`src/rtl/csr_pkg.sv`:
```
// csr_pkg: shared definitions for the machine-mode CSR file.
//   - CSR addresses, mstatus/mip bit indices, privilege encodings
//   - MRET instruction encoding
//   - trap FSM state type
//   - address classification helpers used by the decode read port
package csr_pkg;

  localparam logic [11:0] CSR_MSTATUS  = 12'h300;
  localparam logic [11:0] CSR_MISA     = 12'h301;
  localparam logic [11:0] CSR_MIE      = 12'h304;
  localparam logic [11:0] CSR_MTVEC    = 12'h305;
  localparam logic [11:0] CSR_MSCRATCH = 12'h340;
  localparam logic [11:0] CSR_MEPC     = 12'h341;
  localparam logic [11:0] CSR_MCAUSE   = 12'h342;
  localparam logic [11:0] CSR_MTVAL    = 12'h343;
  localparam logic [11:0] CSR_MIP      = 12'h344;
  localparam logic [11:0] CSR_MCYCLE   = 12'hB00;
  localparam logic [11:0] CSR_MINSTRET = 12'hB02;
  localparam logic [11:0] CSR_MHARTID  = 12'hF14;

  localparam int unsigned MSTATUS_MIE    = 3;
  localparam int unsigned MSTATUS_MPIE   = 7;
  localparam int unsigned MSTATUS_MPP_LO = 11;
  localparam int unsigned MSTATUS_MPP_HI = 12;

  localparam int unsigned MIP_MTIP = 7;
  localparam int unsigned MIP_MEIP = 11;

  localparam logic [1:0] PRIV_M = 2'b11;
  localparam logic [1:0] PRIV_U = 2'b00;

  localparam logic [31:0] MRET_INSN = 32'h3020_0073;

  typedef enum logic [1:0] {
    ST_IDLE,
    ST_SAVE,
    ST_REDIRECT
  } trap_state_t;

  function automatic logic csr_implemented(input logic [11:0] addr);
    case (addr)
      CSR_MSTATUS, CSR_MISA, CSR_MIE, CSR_MTVEC, CSR_MSCRATCH, CSR_MEPC,
      CSR_MCAUSE, CSR_MTVAL, CSR_MIP, CSR_MCYCLE, CSR_MINSTRET,
      CSR_MHARTID: csr_implemented = 1'b1;
      default:     csr_implemented = 1'b0;
    endcase
  endfunction

  function automatic logic csr_read_only(input logic [11:0] addr);
    case (addr)
      CSR_MISA, CSR_MIP, CSR_MHARTID: csr_read_only = 1'b1;
      default:                        csr_read_only = 1'b0;
    endcase
  endfunction

endpackage

```
`src/rtl/csr_trap_fsm.sv`:
```
// csr_trap_fsm: trap-entry / MRET sequencer for csr_file.
//   clk, rst_n        : clock, asynchronous active-low reset
//   cs                : context-switch request (accepted only in IDLE)
//   mret              : MRET commit (ignored if cs is also set)
//   mtvec, mepc       : current trap vector and exception PC
//   pc, cause, tval   : trap information, latched on acceptance
//   idle, save        : state decode used by the register file
//   trap_pc/cause/tval: latched trap information, valid during SAVE
//   pc_mux, target    : registered fetch redirect and its target
//   busy              : registered pipeline stall during SAVE/REDIRECT
module csr_trap_fsm
  import csr_pkg::*;
#(
  parameter int unsigned XLEN = 64
) (
  input  logic            clk,
  input  logic            rst_n,
  input  logic            cs,
  input  logic            mret,
  input  logic [XLEN-1:0] mtvec,
  input  logic [XLEN-1:0] mepc,
  input  logic [XLEN-1:0] pc,
  input  logic [XLEN-1:0] cause,
  input  logic [XLEN-1:0] tval,
  output logic            idle,
  output logic            save,
  output logic [XLEN-1:0] trap_pc,
  output logic [XLEN-1:0] trap_cause,
  output logic [XLEN-1:0] trap_tval,
  output logic            pc_mux,
  output logic [XLEN-1:0] target,
  output logic            busy
);

  trap_state_t     state;
  logic [XLEN-1:0] base;
  logic [XLEN-1:0] vec_target;

  assign idle = (state == ST_IDLE);
  assign save = (state == ST_SAVE);

  // Vectored mode only applies to interrupts; exceptions always use the base.
  assign base       = mtvec & ~XLEN'(3);
  assign vec_target = (mtvec[0] && trap_cause[XLEN-1])
                    ? base + (XLEN'(trap_cause[5:0]) << 2)
                    : base;

  always_ff @(posedge clk or negedge rst_n) begin
    if (!rst_n) begin
      state      <= ST_IDLE;
      pc_mux     <= 1'b0;
      busy       <= 1'b0;
      target     <= '0;
      trap_pc    <= '0;
      trap_cause <= '0;
      trap_tval  <= '0;
    end else begin
      case (state)
        ST_IDLE: begin
          pc_mux <= 1'b0;
          if (cs) begin
            state      <= ST_SAVE;
            busy       <= 1'b1;
            trap_pc    <= pc;
            trap_cause <= cause;
            trap_tval  <= tval;
          end else if (mret) begin
            pc_mux <= 1'b1;
            target <= mepc;
          end
        end
        ST_SAVE: begin
          state  <= ST_REDIRECT;
          busy   <= 1'b1;
          pc_mux <= 1'b1;
          target <= vec_target;
        end
        ST_REDIRECT: begin
          state  <= ST_IDLE;
          busy   <= 1'b0;
          pc_mux <= 1'b0;
        end
        default: begin
          state  <= ST_IDLE;
          busy   <= 1'b0;
          pc_mux <= 1'b0;
        end
      endcase
    end
  end

endmodule

```
`src/rtl/csr_file.sv`:
```
// csr_file: machine-mode CSR file at the end of the writeback stage.
//   CLK, RESET         : clock, asynchronous active-low reset
//   WB_ST_CSR, WB_CSR_DATA, WB_IR_OUT : CSR write commit (address = IR[31:20]),
//                        or MRET when IR matches the MRET encoding
//   WB_PC, WB_CAUSE, WB_TVAL, WB_CS   : trap request and its information
//   WB_RETIRE          : minstret increment
//   TIMER, EXTERNAL    : interrupt lines mirrored into mip
//   DE_CSR_ADDR/RDATA/ILLEGAL : combinational decode read port
//   CSR_PC_MUX, CSR_TARGET, CSR_BUSY : fetch redirect and pipeline stall
//   INT_PENDING, PRIVILEGE : interrupt and privilege status to the trap logic
module csr_file
  import csr_pkg::*;
#(
  parameter int unsigned     XLEN        = 64,
  parameter logic [XLEN-1:0] MTVEC_RESET = XLEN'(64'h0000_0000_0000_0100),
  parameter int unsigned     HART_ID     = 0
) (
  input  logic            CLK,
  input  logic            RESET,
  input  logic            WB_ST_CSR,
  input  logic [XLEN-1:0] WB_CSR_DATA,
  input  logic [31:0]     WB_IR_OUT,
  input  logic [XLEN-1:0] WB_PC,
  input  logic            WB_RETIRE,
  input  logic            WB_CS,
  input  logic [XLEN-1:0] WB_CAUSE,
  input  logic [XLEN-1:0] WB_TVAL,
  input  logic            TIMER,
  input  logic            EXTERNAL,
  input  logic [11:0]     DE_CSR_ADDR,
  output logic [XLEN-1:0] DE_CSR_RDATA,
  output logic            DE_CSR_ILLEGAL,
  output logic            CSR_PC_MUX,
  output logic [XLEN-1:0] CSR_TARGET,
  output logic            CSR_BUSY,
  output logic            INT_PENDING,
  output logic [1:0]      PRIVILEGE
);

  localparam logic [XLEN-1:0] ONE           = XLEN'(1);
  localparam logic [XLEN-1:0] MSTATUS_WMASK = XLEN'(64'h1888);
  localparam logic [XLEN-1:0] MIE_WMASK     = XLEN'(64'h0880);
  localparam logic [XLEN-1:0] MTVEC_WMASK   = ~XLEN'(2);
  localparam logic [XLEN-1:0] MEPC_WMASK    = ~XLEN'(3);
  localparam logic [XLEN-1:0] MISA_VAL      = (XLEN'(2) << (XLEN - 2)) | (XLEN'(1) << 8);

  logic [XLEN-1:0] mstatus, mie, mtvec, mscratch, mepc, mcause, mtval;
  logic [XLEN-1:0] mcycle, minstret, mip;
  logic [1:0]      privilege;

  logic [11:0]     wr_addr;
  logic            mret, mret_take, wr_en;
  logic            fsm_idle, fsm_save;
  logic [XLEN-1:0] trap_pc, trap_cause, trap_tval;

  assign wr_addr   = WB_IR_OUT[31:20];
  assign mret      = (WB_IR_OUT == MRET_INSN) && !WB_ST_CSR;
  // A trap request beats both MRET and a CSR write in the same cycle.
  assign mret_take = fsm_idle && !WB_CS && mret;
  assign wr_en     = fsm_idle && !WB_CS && WB_ST_CSR;

  csr_trap_fsm #(.XLEN(XLEN)) u_trap_fsm (
    .clk        (CLK),
    .rst_n      (RESET),
    .cs         (WB_CS),
    .mret       (mret),
    .mtvec      (mtvec),
    .mepc       (mepc),
    .pc         (WB_PC),
    .cause      (WB_CAUSE),
    .tval       (WB_TVAL),
    .idle       (fsm_idle),
    .save       (fsm_save),
    .trap_pc    (trap_pc),
    .trap_cause (trap_cause),
    .trap_tval  (trap_tval),
    .pc_mux     (CSR_PC_MUX),
    .target     (CSR_TARGET),
    .busy       (CSR_BUSY)
  );

  always_comb begin
    mip           = '0;
    mip[MIP_MTIP] = TIMER;
    mip[MIP_MEIP] = EXTERNAL;
  end

  always_ff @(posedge CLK or negedge RESET) begin
    if (!RESET) begin
      mstatus   <= '0;
      mie       <= '0;
      mtvec     <= MTVEC_RESET & MTVEC_WMASK;
      mscratch  <= '0;
      mepc      <= '0;
      mcause    <= '0;
      mtval     <= '0;
      mcycle    <= '0;
      minstret  <= '0;
      privilege <= PRIV_M;
    end else begin
      // Counter increments first so a same-cycle CSR write below overrides them.
      mcycle <= mcycle + ONE;
      if (WB_RETIRE) minstret <= minstret + ONE;

      if (fsm_save) begin
        mepc   <= trap_pc & MEPC_WMASK;
        mcause <= trap_cause;
        mtval  <= trap_tval;
        mstatus[MSTATUS_MPIE]                  <= mstatus[MSTATUS_MIE];
        mstatus[MSTATUS_MIE]                   <= 1'b0;
        mstatus[MSTATUS_MPP_HI:MSTATUS_MPP_LO] <= privilege;
        privilege <= PRIV_M;
      end else if (mret_take) begin
        mstatus[MSTATUS_MIE]                   <= mstatus[MSTATUS_MPIE];
        mstatus[MSTATUS_MPIE]                  <= 1'b1;
        mstatus[MSTATUS_MPP_HI:MSTATUS_MPP_LO] <= PRIV_U;
        privilege <= mstatus[MSTATUS_MPP_HI:MSTATUS_MPP_LO];
      end else if (wr_en) begin
        case (wr_addr)
          CSR_MSTATUS:  mstatus  <= WB_CSR_DATA & MSTATUS_WMASK;
          CSR_MIE:      mie      <= WB_CSR_DATA & MIE_WMASK;
          CSR_MTVEC:    mtvec    <= WB_CSR_DATA & MTVEC_WMASK;
          CSR_MSCRATCH: mscratch <= WB_CSR_DATA;
          CSR_MEPC:     mepc     <= WB_CSR_DATA & MEPC_WMASK;
          CSR_MCAUSE:   mcause   <= WB_CSR_DATA;
          CSR_MTVAL:    mtval    <= WB_CSR_DATA;
          CSR_MCYCLE:   mcycle   <= WB_CSR_DATA;
          CSR_MINSTRET: minstret <= WB_CSR_DATA;
          default: ;
        endcase
      end
    end
  end

  always_comb begin
    DE_CSR_RDATA = '0;
    case (DE_CSR_ADDR)
      CSR_MSTATUS:  DE_CSR_RDATA = mstatus;
      CSR_MISA:     DE_CSR_RDATA = MISA_VAL;
      CSR_MIE:      DE_CSR_RDATA = mie;
      CSR_MTVEC:    DE_CSR_RDATA = mtvec;
      CSR_MSCRATCH: DE_CSR_RDATA = mscratch;
      CSR_MEPC:     DE_CSR_RDATA = mepc;
      CSR_MCAUSE:   DE_CSR_RDATA = mcause;
      CSR_MTVAL:    DE_CSR_RDATA = mtval;
      CSR_MIP:      DE_CSR_RDATA = mip;
      CSR_MCYCLE:   DE_CSR_RDATA = mcycle;
      CSR_MINSTRET: DE_CSR_RDATA = minstret;
      CSR_MHARTID:  DE_CSR_RDATA = XLEN'(HART_ID);
      default:      DE_CSR_RDATA = '0;
    endcase
  end

  // The decode port carries no write intent, so the read-only half of the
  // check looks at the write being committed by writeback this cycle.
  assign DE_CSR_ILLEGAL = !csr_implemented(DE_CSR_ADDR)
                        || (WB_ST_CSR && csr_read_only(wr_addr));

  assign INT_PENDING = mstatus[MSTATUS_MIE] && |(mie & mip);
  assign PRIVILEGE   = privilege;

endmodule

```
`config.mk`:
```
export PLATFORM = asap7
export DESIGN_NAME = csr_file
export DESIGN_NICKNAME = d
export VERILOG_FILES = /design/src/rtl/csr_pkg.sv /design/src/rtl/csr_trap_fsm.sv /design/src/rtl/csr_file.sv
export SDC_FILE = /design/constraint.sdc
export NUM_CORES = 1
export LEC_CHECK = 0
export BUFFER_PORTS_ARGS = -buffer_cell BUFx2_ASAP7_75t_R
export CAP_MARGIN = 40
export CORE_ASPECT_RATIO = 1.75
export CORE_MARGIN = 1
export CORE_UTILIZATION = 40
export CORNER = TC
export DETAILED_ROUTE_END_ITERATION = 7
export HOLD_SLACK_MARGIN = 3.0
export PLACE_DENSITY_LB_ADDON = 0.1
export SLEW_MARGIN = 20
export SYNTH_ARGS = -nofsm -noshare
export SYNTH_HDL_FRONTEND = slang
export SYNTH_SLANG_ARGS = --single-unit
```
`constraint.sdc`:
```
# times in ps, capacitances in fF
create_clock -name CLK -period 1240 [get_ports CLK]
set_input_delay 372 -clock CLK [delete_from_list [all_inputs] [get_ports CLK]]
set_output_delay 372 -clock CLK [all_outputs]
set_load 2 [all_outputs]
```
==> impl_metrics.csv, run 1 <==
group,metric,value,unit
timing,finalHoldViolations,0,
routing,post_drt_wl_per_cell,3.109,um
finish,synthToLayoutAreaGrowth,14.31,%
synth,synthArstFlopShare,100.0,%
finish,fin_util,46.03,%
critical_path,crit_fanout,27,
timing,tightest_slew,262.1,ps
timing,hold_slack,49.46,ps
critical_path,reg2regPathDepth,7,
timing,fmax,873.3,MHz
timing,period_minus_slack,1145,ps
synth,post-synth-top-area-cell,"DFFASRHQNx1",
critical_path,worst-setup-path-type,"in2out",
synth,synthTopCellsByArea,"DFFASRHQNx1 (47%), AO21x1 (6.7%), OA211x2 (6.3%), NAND2x1 (6.2%), NOR2x1 (5.1%)",
pwr,fin_total_pwr,2076,uW
timing,grt_setup_unrepaired,"false",
critical_path,rrSetupSlack,678,ps
finish,fill_cells,7506,
clock_tree,tritoncts,"done",
flow_run,max-cap-violations,0,
critical_path,crit_end,"DE_CSR_RDATA[37]",
routing,drc,0,
pwr,power.leakage,0.5035,uW
finish,final_cell_mix,"DFFASRHQNx1 (709), TIEHIx1 (709), AO21x1 (441), BUFx2 (439), NAND2x1 (407)",
critical_path,worstSetupEndpointType,"output pin",
critical_path,worstSetupStartpoint,"DE_CSR_ADDR[8]",
synth,synth_cells,3899,
floorplan,start_util,40.27,%
clock_tree,cts.htree.levels,2,
synth,synth_top_cell_area_share,46.69,%
routing,wl,16360,um
synth,ys_ff_latch,709,
floorplan,die_y,52.19,um
placement,port_buffers,436,
placement,dp_hpwl,11360,um
critical_path,arrival,773,ps
floorplan,die_area,1601,sq um
synth,syn_area,575.7,sq um
routing,ant_nets,0,
outcome,status,"finished, final reports clean",
timing,setup_viol,0,
critical_path,cp-start-kind,"primary input",
global_route,grt_overflow,0,
clock_tree,numClockSinks,709,
routing,route.vias.total,42020,
global_route,grt_pass1_wl,23510,um
clock_tree,root_buffer,"BUFx16f",
global_route,grt.total_usage,11.91,%
timing,slew_viol_final,0,
clock_tree,clk_pin_slew_worst_paths,29,ps
global_route,grt_pass1_vias,36800,
timing,fin_crit_sh,92.34,%
routing,drtPass1Iterations,4,
floorplan,ios,441,
clock_tree,cts-buffers-inserted,39,
routing,drt_iter0_drc,1079,
synth,synth_flop_cell,"DFFASRHQNx1",
synth,synth_seq_area_share,46.69,%
routing,vias_per_cell,7.984,
routing,dr_wl_m3,8672,um
clock_tree,clk_latency,94,ps
placement,gp_congestion,0.5703,
clock_tree,clockBufferDepth,3,
synth,synth_cell_types,37,
timing,finClkSkew,14.42,ps
clock_tree,cts_resized,0,
routing,wl_m2,5910,um
synth,syn_area_per_cell,0.1476,sq um
critical_path,rr_startpoint,"mcycle[1]",
timing,setup_tns,0,ps
critical_path,timing.rr.end,"mcycle[63]",
finish,nets,5079,
synth,synth_warnings,1,
finish,drive_gt1_share,26.04,%
pwr,peakVddDrop,1.262,mV
floorplan,core-area,1430,sq um
clock_tree,ctsHoldBuffers,0,
floorplan,die_x,30.68,um
hold_path,hold_class,"reg2reg",
global_route,grt_max_degree,152,
floorplan,placementRows,185,
pwr,powerDensity,3155,nW/um^2
clock_tree,post-cts-setup-buffer-count,0,
critical_path,required,868,ps
timing,slew_headroom,18.09,%
finish,antenna_cells,0,
routing,m4WireLength,1267,um
==> critical path, stage by stage <==
cell and delay [ps]:
BUFx2 13, INVx1 7, OR4x1 49, OR5x1 57, OR5x1 97, BUFx6f 50, OAI22x1 37, OR4x1 29
BUFx2 23
==> sequential cells by signal (all words and copies together), names as in the netlist, 63 cells and up <==
register and flops:
u_trap_fsm.trap_cause 64, mcycle 64, u_trap_fsm.trap_tval 64, minstret 64, mcause 64, mtvec 63
mtval 64, mscratch 64
==> layer usage <==
layer / GRT usage (%) / vias to the layer above / part of all wire, %
M7: 0 / - / 0
M6: 0 / 0 / 0
M5: 2.480 / 0 / 3.1
M4: 2.453 / 299 / 7.7
M3: 26.41 / 2227 / 53
M2: 26.44 / 24900 / 36
M1: - / 14590 / -
==> cells in the mapped netlist, types with 7 or more instances <==
library cell	instances
DFFASRHQNx1	709
AO21x1	441
NAND2x1	407
BUFx2	378
NOR2x1	334
OA211x2	311
AOI21x1	194
INVx1	172
OR4x1	158
OR3x1	141
OAI22x1	124
XOR2x2	102
OA21x2	95
AND2x2	86
AND3x1	54
OR5x1	39
OAI21x1	33
OR2x2	33
XNOR2x2	30
AND4x1	9
OA22x2	7
==> area by class of cell <==
type / instances / area, sq um / area share (%)
Clock buffer: 62 / 20.72 / 3.148
Clock inverter: 8 / 1.268 / 0.1928
Inverter: 172 / 7.611 / 1.157
Multi-Input combinational cell: 2637 / 271.6 / 41.27
Sequential cell: 709 / 268.8 / 40.84
Tap cell: 463 / 13.50 / 2.052
Tie cell: 711 / 31.10 / 4.726
Timing Repair Buffer: 501 / 43.49 / 6.609
==> through the flow <==
step,worst slack [ps],area [sq um],std cells
finish,94.98,658.1,5263
global route,95.61,658.1,5263
CTS,108.5,653.8,5253
detailed placement,108.9,631.8,5183
global placement,110.0,631.5,5182
floorplan,213.3,606.7,4608
==> report_power, final <==
| part | internal [uW] | total (uW) | leakage, uW | switching [uW] |
|---|---|---|---|---|
| Clock | 374 | 627 | 0.0341 | 253 |
| Combinational | 257 | 501 | 0.341 | 243 |
| Sequential | 806 | 949 | 0.129 | 143 |
==> worst min path at each step <==
stage	start	end	slack, ps	cells after the start
after floorplan	u_trap_fsm.trap_cause[57]	mcause[57]	58	1
after global placement	u_trap_fsm.trap_tval[4]	mtval[4]	59	1
after detailed placement	u_trap_fsm.trap_tval[4]	mtval[4]	59	1
after CTS	u_trap_fsm.trap_pc[45]	mepc[45]	55	1
after global routing	u_trap_fsm.trap_pc[5]	mepc[5]	55	1
final	u_trap_fsm.trap_cause[18]	mcause[18]	49	1
==> logic make-up (layout without fill, tap and decap cells) <==
group | Yosys count | count (layout) | share of synthesized area, %
other | 2 | 711 | 0.01520
and+or+nand+nor | 1267 | 1267 | 19.93
buffers and inverters | 551 | 743 | 6.119
xor gates and xnor gates | 132 | 132 | 3.677
adders and majority gates | 4 | 4 | 0.1038
AOI/OAI and AO/OA | 1234 | 1234 | 23.46
DFF | 709 | 709 | 46.69
No activity file was read; power rests on OpenSTA's default activity.
==> run 2, diff against run 1 <==
==> constraint.sdc (replaced) <==
# times in ps, capacitances in fF
create_clock -name CLK -period 1136 [get_ports CLK]
set_input_delay 340.8 -clock CLK [delete_from_list [all_inputs] [get_ports CLK]]
set_output_delay 340.8 -clock CLK [all_outputs]
set_load 2 [all_outputs]
==> run 2 against run 1 <==
Compared with the run above: sequential power is 9.6% higher; combinational power up 9.8%; register-to-register slack worse by 100 ps; power increased by 8.8%; non-clock buffer count up 17; clock skew fell by 5.5 ps; first-iteration DRC count is 10% higher; worst setup slack worse by 19 ps; clock power is 7.3% higher; die area unchanged; flip-flop and latch count unchanged; largest power group unchanged.
==> impl_metrics.csv, run 2 (synthesized netlist as in run 1, its figures left out) <==
group,metric,value,unit
placement,dp_hpwl,11570,um
floorplan,die_y,52.19,um
global_route,grt_overflow,0,
finish,nets,5096,
clock_tree,post-cts-setup-buffer-count,0,
critical_path,rrSetupSlack,573,ps
floorplan,placementRows,185,
pwr,clockPowerShare,29.8,%
clock_tree,clk_latency,88,ps
pwr,powerDensity,3425,nW/um^2
finish,fill_cells,7519,
critical_path,crit_path_max_incr_delay,71,ps
timing,slew_headroom,15.50,%
floorplan,die_x,30.68,um
critical_path,worstSetupEndpointType,"output pin",
critical_path,worstSetupStartpoint,"DE_CSR_ADDR[8]",
hold_path,min_from,"u_trap_fsm.trap_pc[4]",
timing,finClkSkew,8.886,ps
routing,route.vias.total,42150,
clock_tree,ctsHoldBuffers,0,
hold_path,hold_class,"reg2reg",
timing,slew_viol_final,0,
critical_path,worst-setup-path-type,"in2out",
placement,pre_cts_slack,84.19,ps
clock_tree,numClockSinks,709,
critical_path,arrival,719,ps
critical_path,rr_startpoint,"mcycle[0]",
timing,finalHoldViolations,0,
clock_tree,clk_pin_slew_worst_paths,16,ps
pwr,peakVddDrop,1.529,mV
global_route,grt_pass1_wl,23630,um
global_route,grt_pass1_vias,37240,
routing,drtPass1Iterations,4,
clock_tree,tritoncts,"done",
critical_path,required,795,ps
timing,setup_tns,0,ps
pwr,fin_total_pwr,2259,uW
timing,fmax,943.8,MHz
pwr,p_int,1565,uW
timing,fin_ws,76.44,ps
floorplan,die_area,1601,sq um
pwr,power.leakage,0.5069,uW
floorplan,ios,441,
critical_path,crit_fanout,27,
routing,drc,0,
pwr,power_frac_comb,24.4,%
timing,fin_crit_sh,93.27,%
floorplan,core-area,1430,sq um
finish,register_area,268.8,sq um
pwr,switching_share,30.70,%
placement,port_buffers,436,
flow_run,max-cap-violations,0,
timing,grt_setup_unrepaired,"false",
finish,antenna_cells,0,
clock_tree,cts_resized,0,
clock_tree,cts-buffers-inserted,39,
clock_tree,clockBufferDepth,3,
global_route,grt.total_usage,12.00,%
routing,ant_nets,0,
critical_path,cp-start-kind,"primary input",
critical_path,cp_cell_sequence,"BUFx2 -> INVx1 -> OR4x1 -> OR5x1 -> OR5x1 -> BUFx3 -> OAI22x1 -> OR4x1 -> BUFx2",
placement,gp_congestion,0.5790,
outcome,status,"finished, final reports clean",
pwr,p_switching,693.5,uW
finish,multiInputGateArea,271.6,sq um
routing,post_drt_wl_per_cell,3.112,um
finish,fin_util,46.13,%
routing,drt_iter0_drc,1190,
routing,wl,16430,um
floorplan,start_util,40.27,%
global_route,grt_max_degree,145,
clock_tree,cts.htree.levels,2,
clock_tree,root_buffer,"BUFx16f",
finish,synthToLayoutAreaGrowth,14.56,%
timing,period_minus_slack,1060,ps
critical_path,cp_slowest_cell,"OR5x1",
finish,drive_gt1_share,26.29,%
routing,vias_per_cell,7.984,
timing,tightest_slew,270.4,ps
finish,final_cell_mix,"DFFASRHQNx1 (709), TIEHIx1 (709), AO21x1 (441), BUFx2 (440), NAND2x1 (407)",
pwr,power_frac_seq,45.8,%
timing,setup_viol,0,
-- run 2: cell types whose count changed in the layout (fill, tap and decap cells not counted), sizes merged --
cell	change
BUF	+16
CKINVDC	-1
INV	+1
-- run 2: area by class of cell --
class,count,share of cell area [%]
sequential,709,40.75
timing repair buffer,518,6.909
clock inverter,8,0.1548
multi-input combinational,2637,41.18
clock buffer,61,3.086
tap,463,2.047
tie,711,4.715
inverter,172,1.154
-- run 2: critical path, delay by kind of cell --
family | cells | cell delay [ps]
buf+inv | 4 | 97
simple gates | 4 | 205
compound gates | 1 | 37
-- run 2: path summary, 6_finish.rpt --
kind                                              end  cells past startpoint
min in group asynchronous       u_trap_fsm.trap_pc[3]                      2
max in group asynchronous       u_trap_fsm.target[31]                      4
worst min register to register                mepc[4]                      1
worst min-delay path                          mepc[4]                      1
worst max-delay path                 DE_CSR_RDATA[37]                      9
worst max register to register             mcycle[63]                      7
-- run 2: power groups by stage --
stage	Clock (uW)	Sequential [uW]	Combinational (uW)
after floorplan	0	1010	455
after global routing	700	1050	581
final	673	1040	550
after CTS	680	1040	546
after global placement	0	1050	540
after detailed placement	0	1050	544
-- run 2: routing by layer --
layer / routed length, um / track usage (%)
M2: 5931 / 26.91
M3: 8704 / 26.63
M4: 1337 / 2.416
M5: 455 / 2.237
M6: 0 / 0
M7: 0 / 0
-- run 2: through the flow --
stage | cell area [sq um] | hold WS (ps) | std cells
2_1_floorplan | 606.7 | 58.21 | 4608
3_3_place_gp | 632.8 | 59.07 | 5197
3_5_place_dp | 632.8 | 59.24 | 5197
4_1_cts | 654.2 | 51.85 | 5266
5_1_grt | 659.5 | 55.26 | 5279
6_report | 659.5 | 53.86 | 5279
==> run 3, diff against run 2 <==
--- a/config.mk
+++ b/config.mk
@@ -5,12 +5,14 @@
 export SDC_FILE = /design/constraint.sdc
 export NUM_CORES = 1
 export LEC_CHECK = 0
+export ABC_AREA = 1
 export BUFFER_PORTS_ARGS = -buffer_cell BUFx2_ASAP7_75t_R
 export CAP_MARGIN = 40
 export CORE_ASPECT_RATIO = 1.75
 export CORE_MARGIN = 1
 export CORE_UTILIZATION = 40
 export CORNER = TC
+export CTS_CLUSTER_DIAMETER = 20
 export DETAILED_ROUTE_END_ITERATION = 7
 export HOLD_SLACK_MARGIN = 3.0
 export PLACE_DENSITY_LB_ADDON = 0.1
==> run 3 against run 2 <==
Compared with the run above: sequential share of layout area shrank 3.3 points; via count grew 14%; count of clock-buffer cells in the layout shrank 7; clock power shrank 1%; largest cell class unchanged; clock skew shrank 0.14 ps; sequential power shrank 12%; die area grew 8.4%; largest power group unchanged; area after synthesis grew 8.8%; final area grew 8.7%; flip-flop and latch count is the same.
==> impl_metrics.csv, run 3 <==
group,metric,value,unit
finish,fin_util,46.06,%
finish,synthToLayoutAreaGrowth,14.41,%
synth,synth_top_cell_area_share,42.90,%
critical_path,rr_startpoint,"u_trap_fsm.state[1]",
critical_path,worstSetupEndpointType,"output pin",
clock_tree,post-cts-setup-buffer-count,0,
synth,synthTopCellsByArea,"DFFASRHQNx1 (43%), NOR2x1 (9.3%), AO21x1 (6.5%), INVx1 (5.4%), NAND2x1 (4.9%)",
timing,fin_crit_sh,95.28,%
routing,drtPass1Iterations,5,
placement,dp_hpwl,15840,um
routing,route.vias.total,48110,
synth,ys_ff_latch,709,
finish,final_common_cell,"INVx1",
finish,final_cell_mix,"INVx1 (765), DFFASRHQNx1 (709), TIEHIx1 (709), NOR2x1 (668), AO21x1 (466)",
routing,vias_per_cell,7.754,
timing,finClkSkew,8.742,ps
pwr,peakVddDrop,1.392,mV
pwr,powerDensity,2991,nW/um^2
critical_path,arrival,742,ps
finish,final_cells,6204,
clock_tree,cts_resized,0,
critical_path,reg2regPathDepth,7,
clock_tree,clockBufferDepth,3,
timing,grt_setup_unrepaired,"false",
placement,port_buffers,436,
timing,tightest_slew,253.6,ps
synth,syn_area,626.5,sq um
timing,period_minus_slack,1082,ps
routing,drt_iter0_drc,1283,
global_route,grt_max_degree,124,
hold_path,hold_class,"reg2reg",
hold_path,min_from,"u_trap_fsm.target[21]",
finish,drive_gt1_share,18.55,%
flow_run,max-cap-violations,0,
synth,synth_cell_types,41,
global_route,grt_pass1_wl,27860,um
clock_tree,numClockSinks,709,
synth,synth_flop_cell,"DFFASRHQNx1",
finish,nets,6000,
routing,post_drt_wl_per_cell,3.268,um
floorplan,start_util,40.26,%
clock_tree,clk_pin_slew_worst_paths,16,ps
hold_path,hold_depth,1,
synth,synth_seq_area_share,42.90,%
global_route,grt_overflow,0,
clock_tree,tritoncts,"done",
critical_path,timing.rr.end,"mepc[12]",
placement,place_inst,6126,
clock_tree,ctsHoldBuffers,0,
floorplan,core-area,1556,sq um
critical_path,cp-start-kind,"primary input",
clock_tree,clk_latency,90,ps
placement,gp_congestion,0.6599,
routing,wl,20270,um
timing,slew_viol_final,0,
synth,syn_area_per_cell,0.1338,sq um
synth,synthArstFlopShare,100.0,%
routing,ant_nets,0,
synth,post-synth-top-area-cell,"DFFASRHQNx1",
timing,fmax,923.9,MHz
clock_tree,root_buffer,"BUFx16f",
critical_path,rrSetupSlack,536,ps
timing,hold_slack,57.28,ps
critical_path,worst-setup-path-type,"in2out",
synth,yosysMostFrequentCell,"INVx1",
timing,finalHoldViolations,0,
synth,synth_cells,4684,
floorplan,die_y,54.35,um
floorplan,ios,441,
floorplan,placementRows,193,
routing,drc,0,
clock_tree,cts.htree.levels,2,
hold_path,min_to,"u_trap_fsm.target[21]",
floorplan,die_area,1735,sq um
synth,yosys-top-cells-count,"INVx1 (771), DFFASRHQNx1 (709), NOR2x1 (668)",
outcome,status,"finished, final reports clean",
global_route,grt_pass1_vias,40280,
finish,antenna_cells,0,
timing,slew_headroom,20.75,%
pwr,power.leakage,0.5175,uW
critical_path,required,795,ps
timing,setup_tns,0,ps
timing,setup_viol,0,
critical_path,crit_fanout,12,
clock_tree,cts-buffers-inserted,39,
floorplan,die_x,31.92,um
synth,synth_warnings,1,
global_route,grt.total_usage,13.54,%
-- run 3: cell types whose count changed after synthesis, moves of 65 or more --
cell / previous run / this run
AND2x2: 86 / 213
AND3x1: 54 / 211
AO221x1: 0 / 117
AO32x1: 5 / 70
AOI21x1: 194 / 71
AOI22x1: 1 / 75
BUFx2: 378 / 230
INVx1: 172 / 771
NOR2x1: 334 / 668
OA211x2: 311 / 22
OAI21x1: 33 / 199
OAI22x1: 124 / 27
OR3x1: 141 / 36
OR4x1: 158 / 18
-- run 3: cells by family after synthesis --
| family | count (synthesis) | share of synthesized area, % |
|---|---|---|
| other | 2 | 0.01396 |
| xor gates and xnor gates | 119 | 3.046 |
| AOI/OAI and AO/OA | 1183 | 21.46 |
| and+or+nand+nor | 1631 | 23.92 |
| DFF | 709 | 42.90 |
| buffers and inverters | 1039 | 8.622 |
| adders and majority gates | 1 | 0.03258 |
-- run 3: worst max path at each step --
stage                         startpoint               end  slack (ps)  cells after the start
after floorplan           DE_CSR_ADDR[9]  DE_CSR_RDATA[60]         206                     10
after global placement    DE_CSR_ADDR[9]  DE_CSR_RDATA[11]          71                     10
after detailed placement  DE_CSR_ADDR[9]  DE_CSR_RDATA[11]          73                     10
after CTS                 DE_CSR_ADDR[9]  DE_CSR_RDATA[11]          72                     10
after global routing      DE_CSR_ADDR[9]  DE_CSR_RDATA[11]          49                     10
final                     DE_CSR_ADDR[9]  DE_CSR_RDATA[13]          54                     10
-- run 3: report_power, final --
group | internal (uW) | leakage (uW) | total (uW) | switching (uW)
Clock | 386 | 0.0327 | 665 | 279
Combinational | 226 | 0.369 | 566 | 340
Sequential | 799 | 0.116 | 913 | 113
-- run 3: per-layer routing --
| metal | vias up | wire (um) | share of wire (%) | GRT usage [%] |
|---|---|---|---|---|
| M1 | 16560 | - | - | - |
| M2 | 27810 | 7885 | 39 | 33.76 |
| M3 | 3376 | 9612 | 47 | 26.74 |
| M4 | 347 | 2163 | 11 | 3.318 |
| M5 | 6 | 599 | 3.0 | 2.711 |
| M6 | 2 | 2 | 0.0099 | 0 |
| M7 | - | 8 | 0.039 | 0.04735 |
-- run 3: area by class of cell --
class | count | area, sq um
well taps | 483 | 14.08
multi-input cells | 2934 | 303.6
flip-flops and latches | 709 | 268.8
clock inverters | 16 | 1.706
repair buffers | 520 | 44.08
fillers | 8575 | 839.3
tie cells | 711 | 31.10
clock buffers | 54 | 19.23
inverters | 777 | 34.18
-- run 3: worst max-delay path: stages --
cell and delay [ps]:
BUFx2 16, NAND2x1 11, OR3x1 44, NOR2x2 31
AND3x1 52, NAND2x1 39, INVx1 76, AOI221x1 62
NAND2x1 31, BUFx2 28
-- run 3: per-stage QoR --
| step | cell area (sq um) | setup slack (ps) | total power [uW] |
|---|---|---|---|
| 2_1_floorplan | 657.5 | 206.0 | 1332 |
| 3_3_place_gp | 692.0 | 71.15 | 1478 |
| 3_5_place_dp | 692.3 | 73.04 | 1483 |
| 4_1_cts | 713.3 | 72.22 | 2141 |
| 5_1_grt | 716.8 | 49.24 | 2206 |
| 6_report | 716.8 | 53.64 | 2144 |
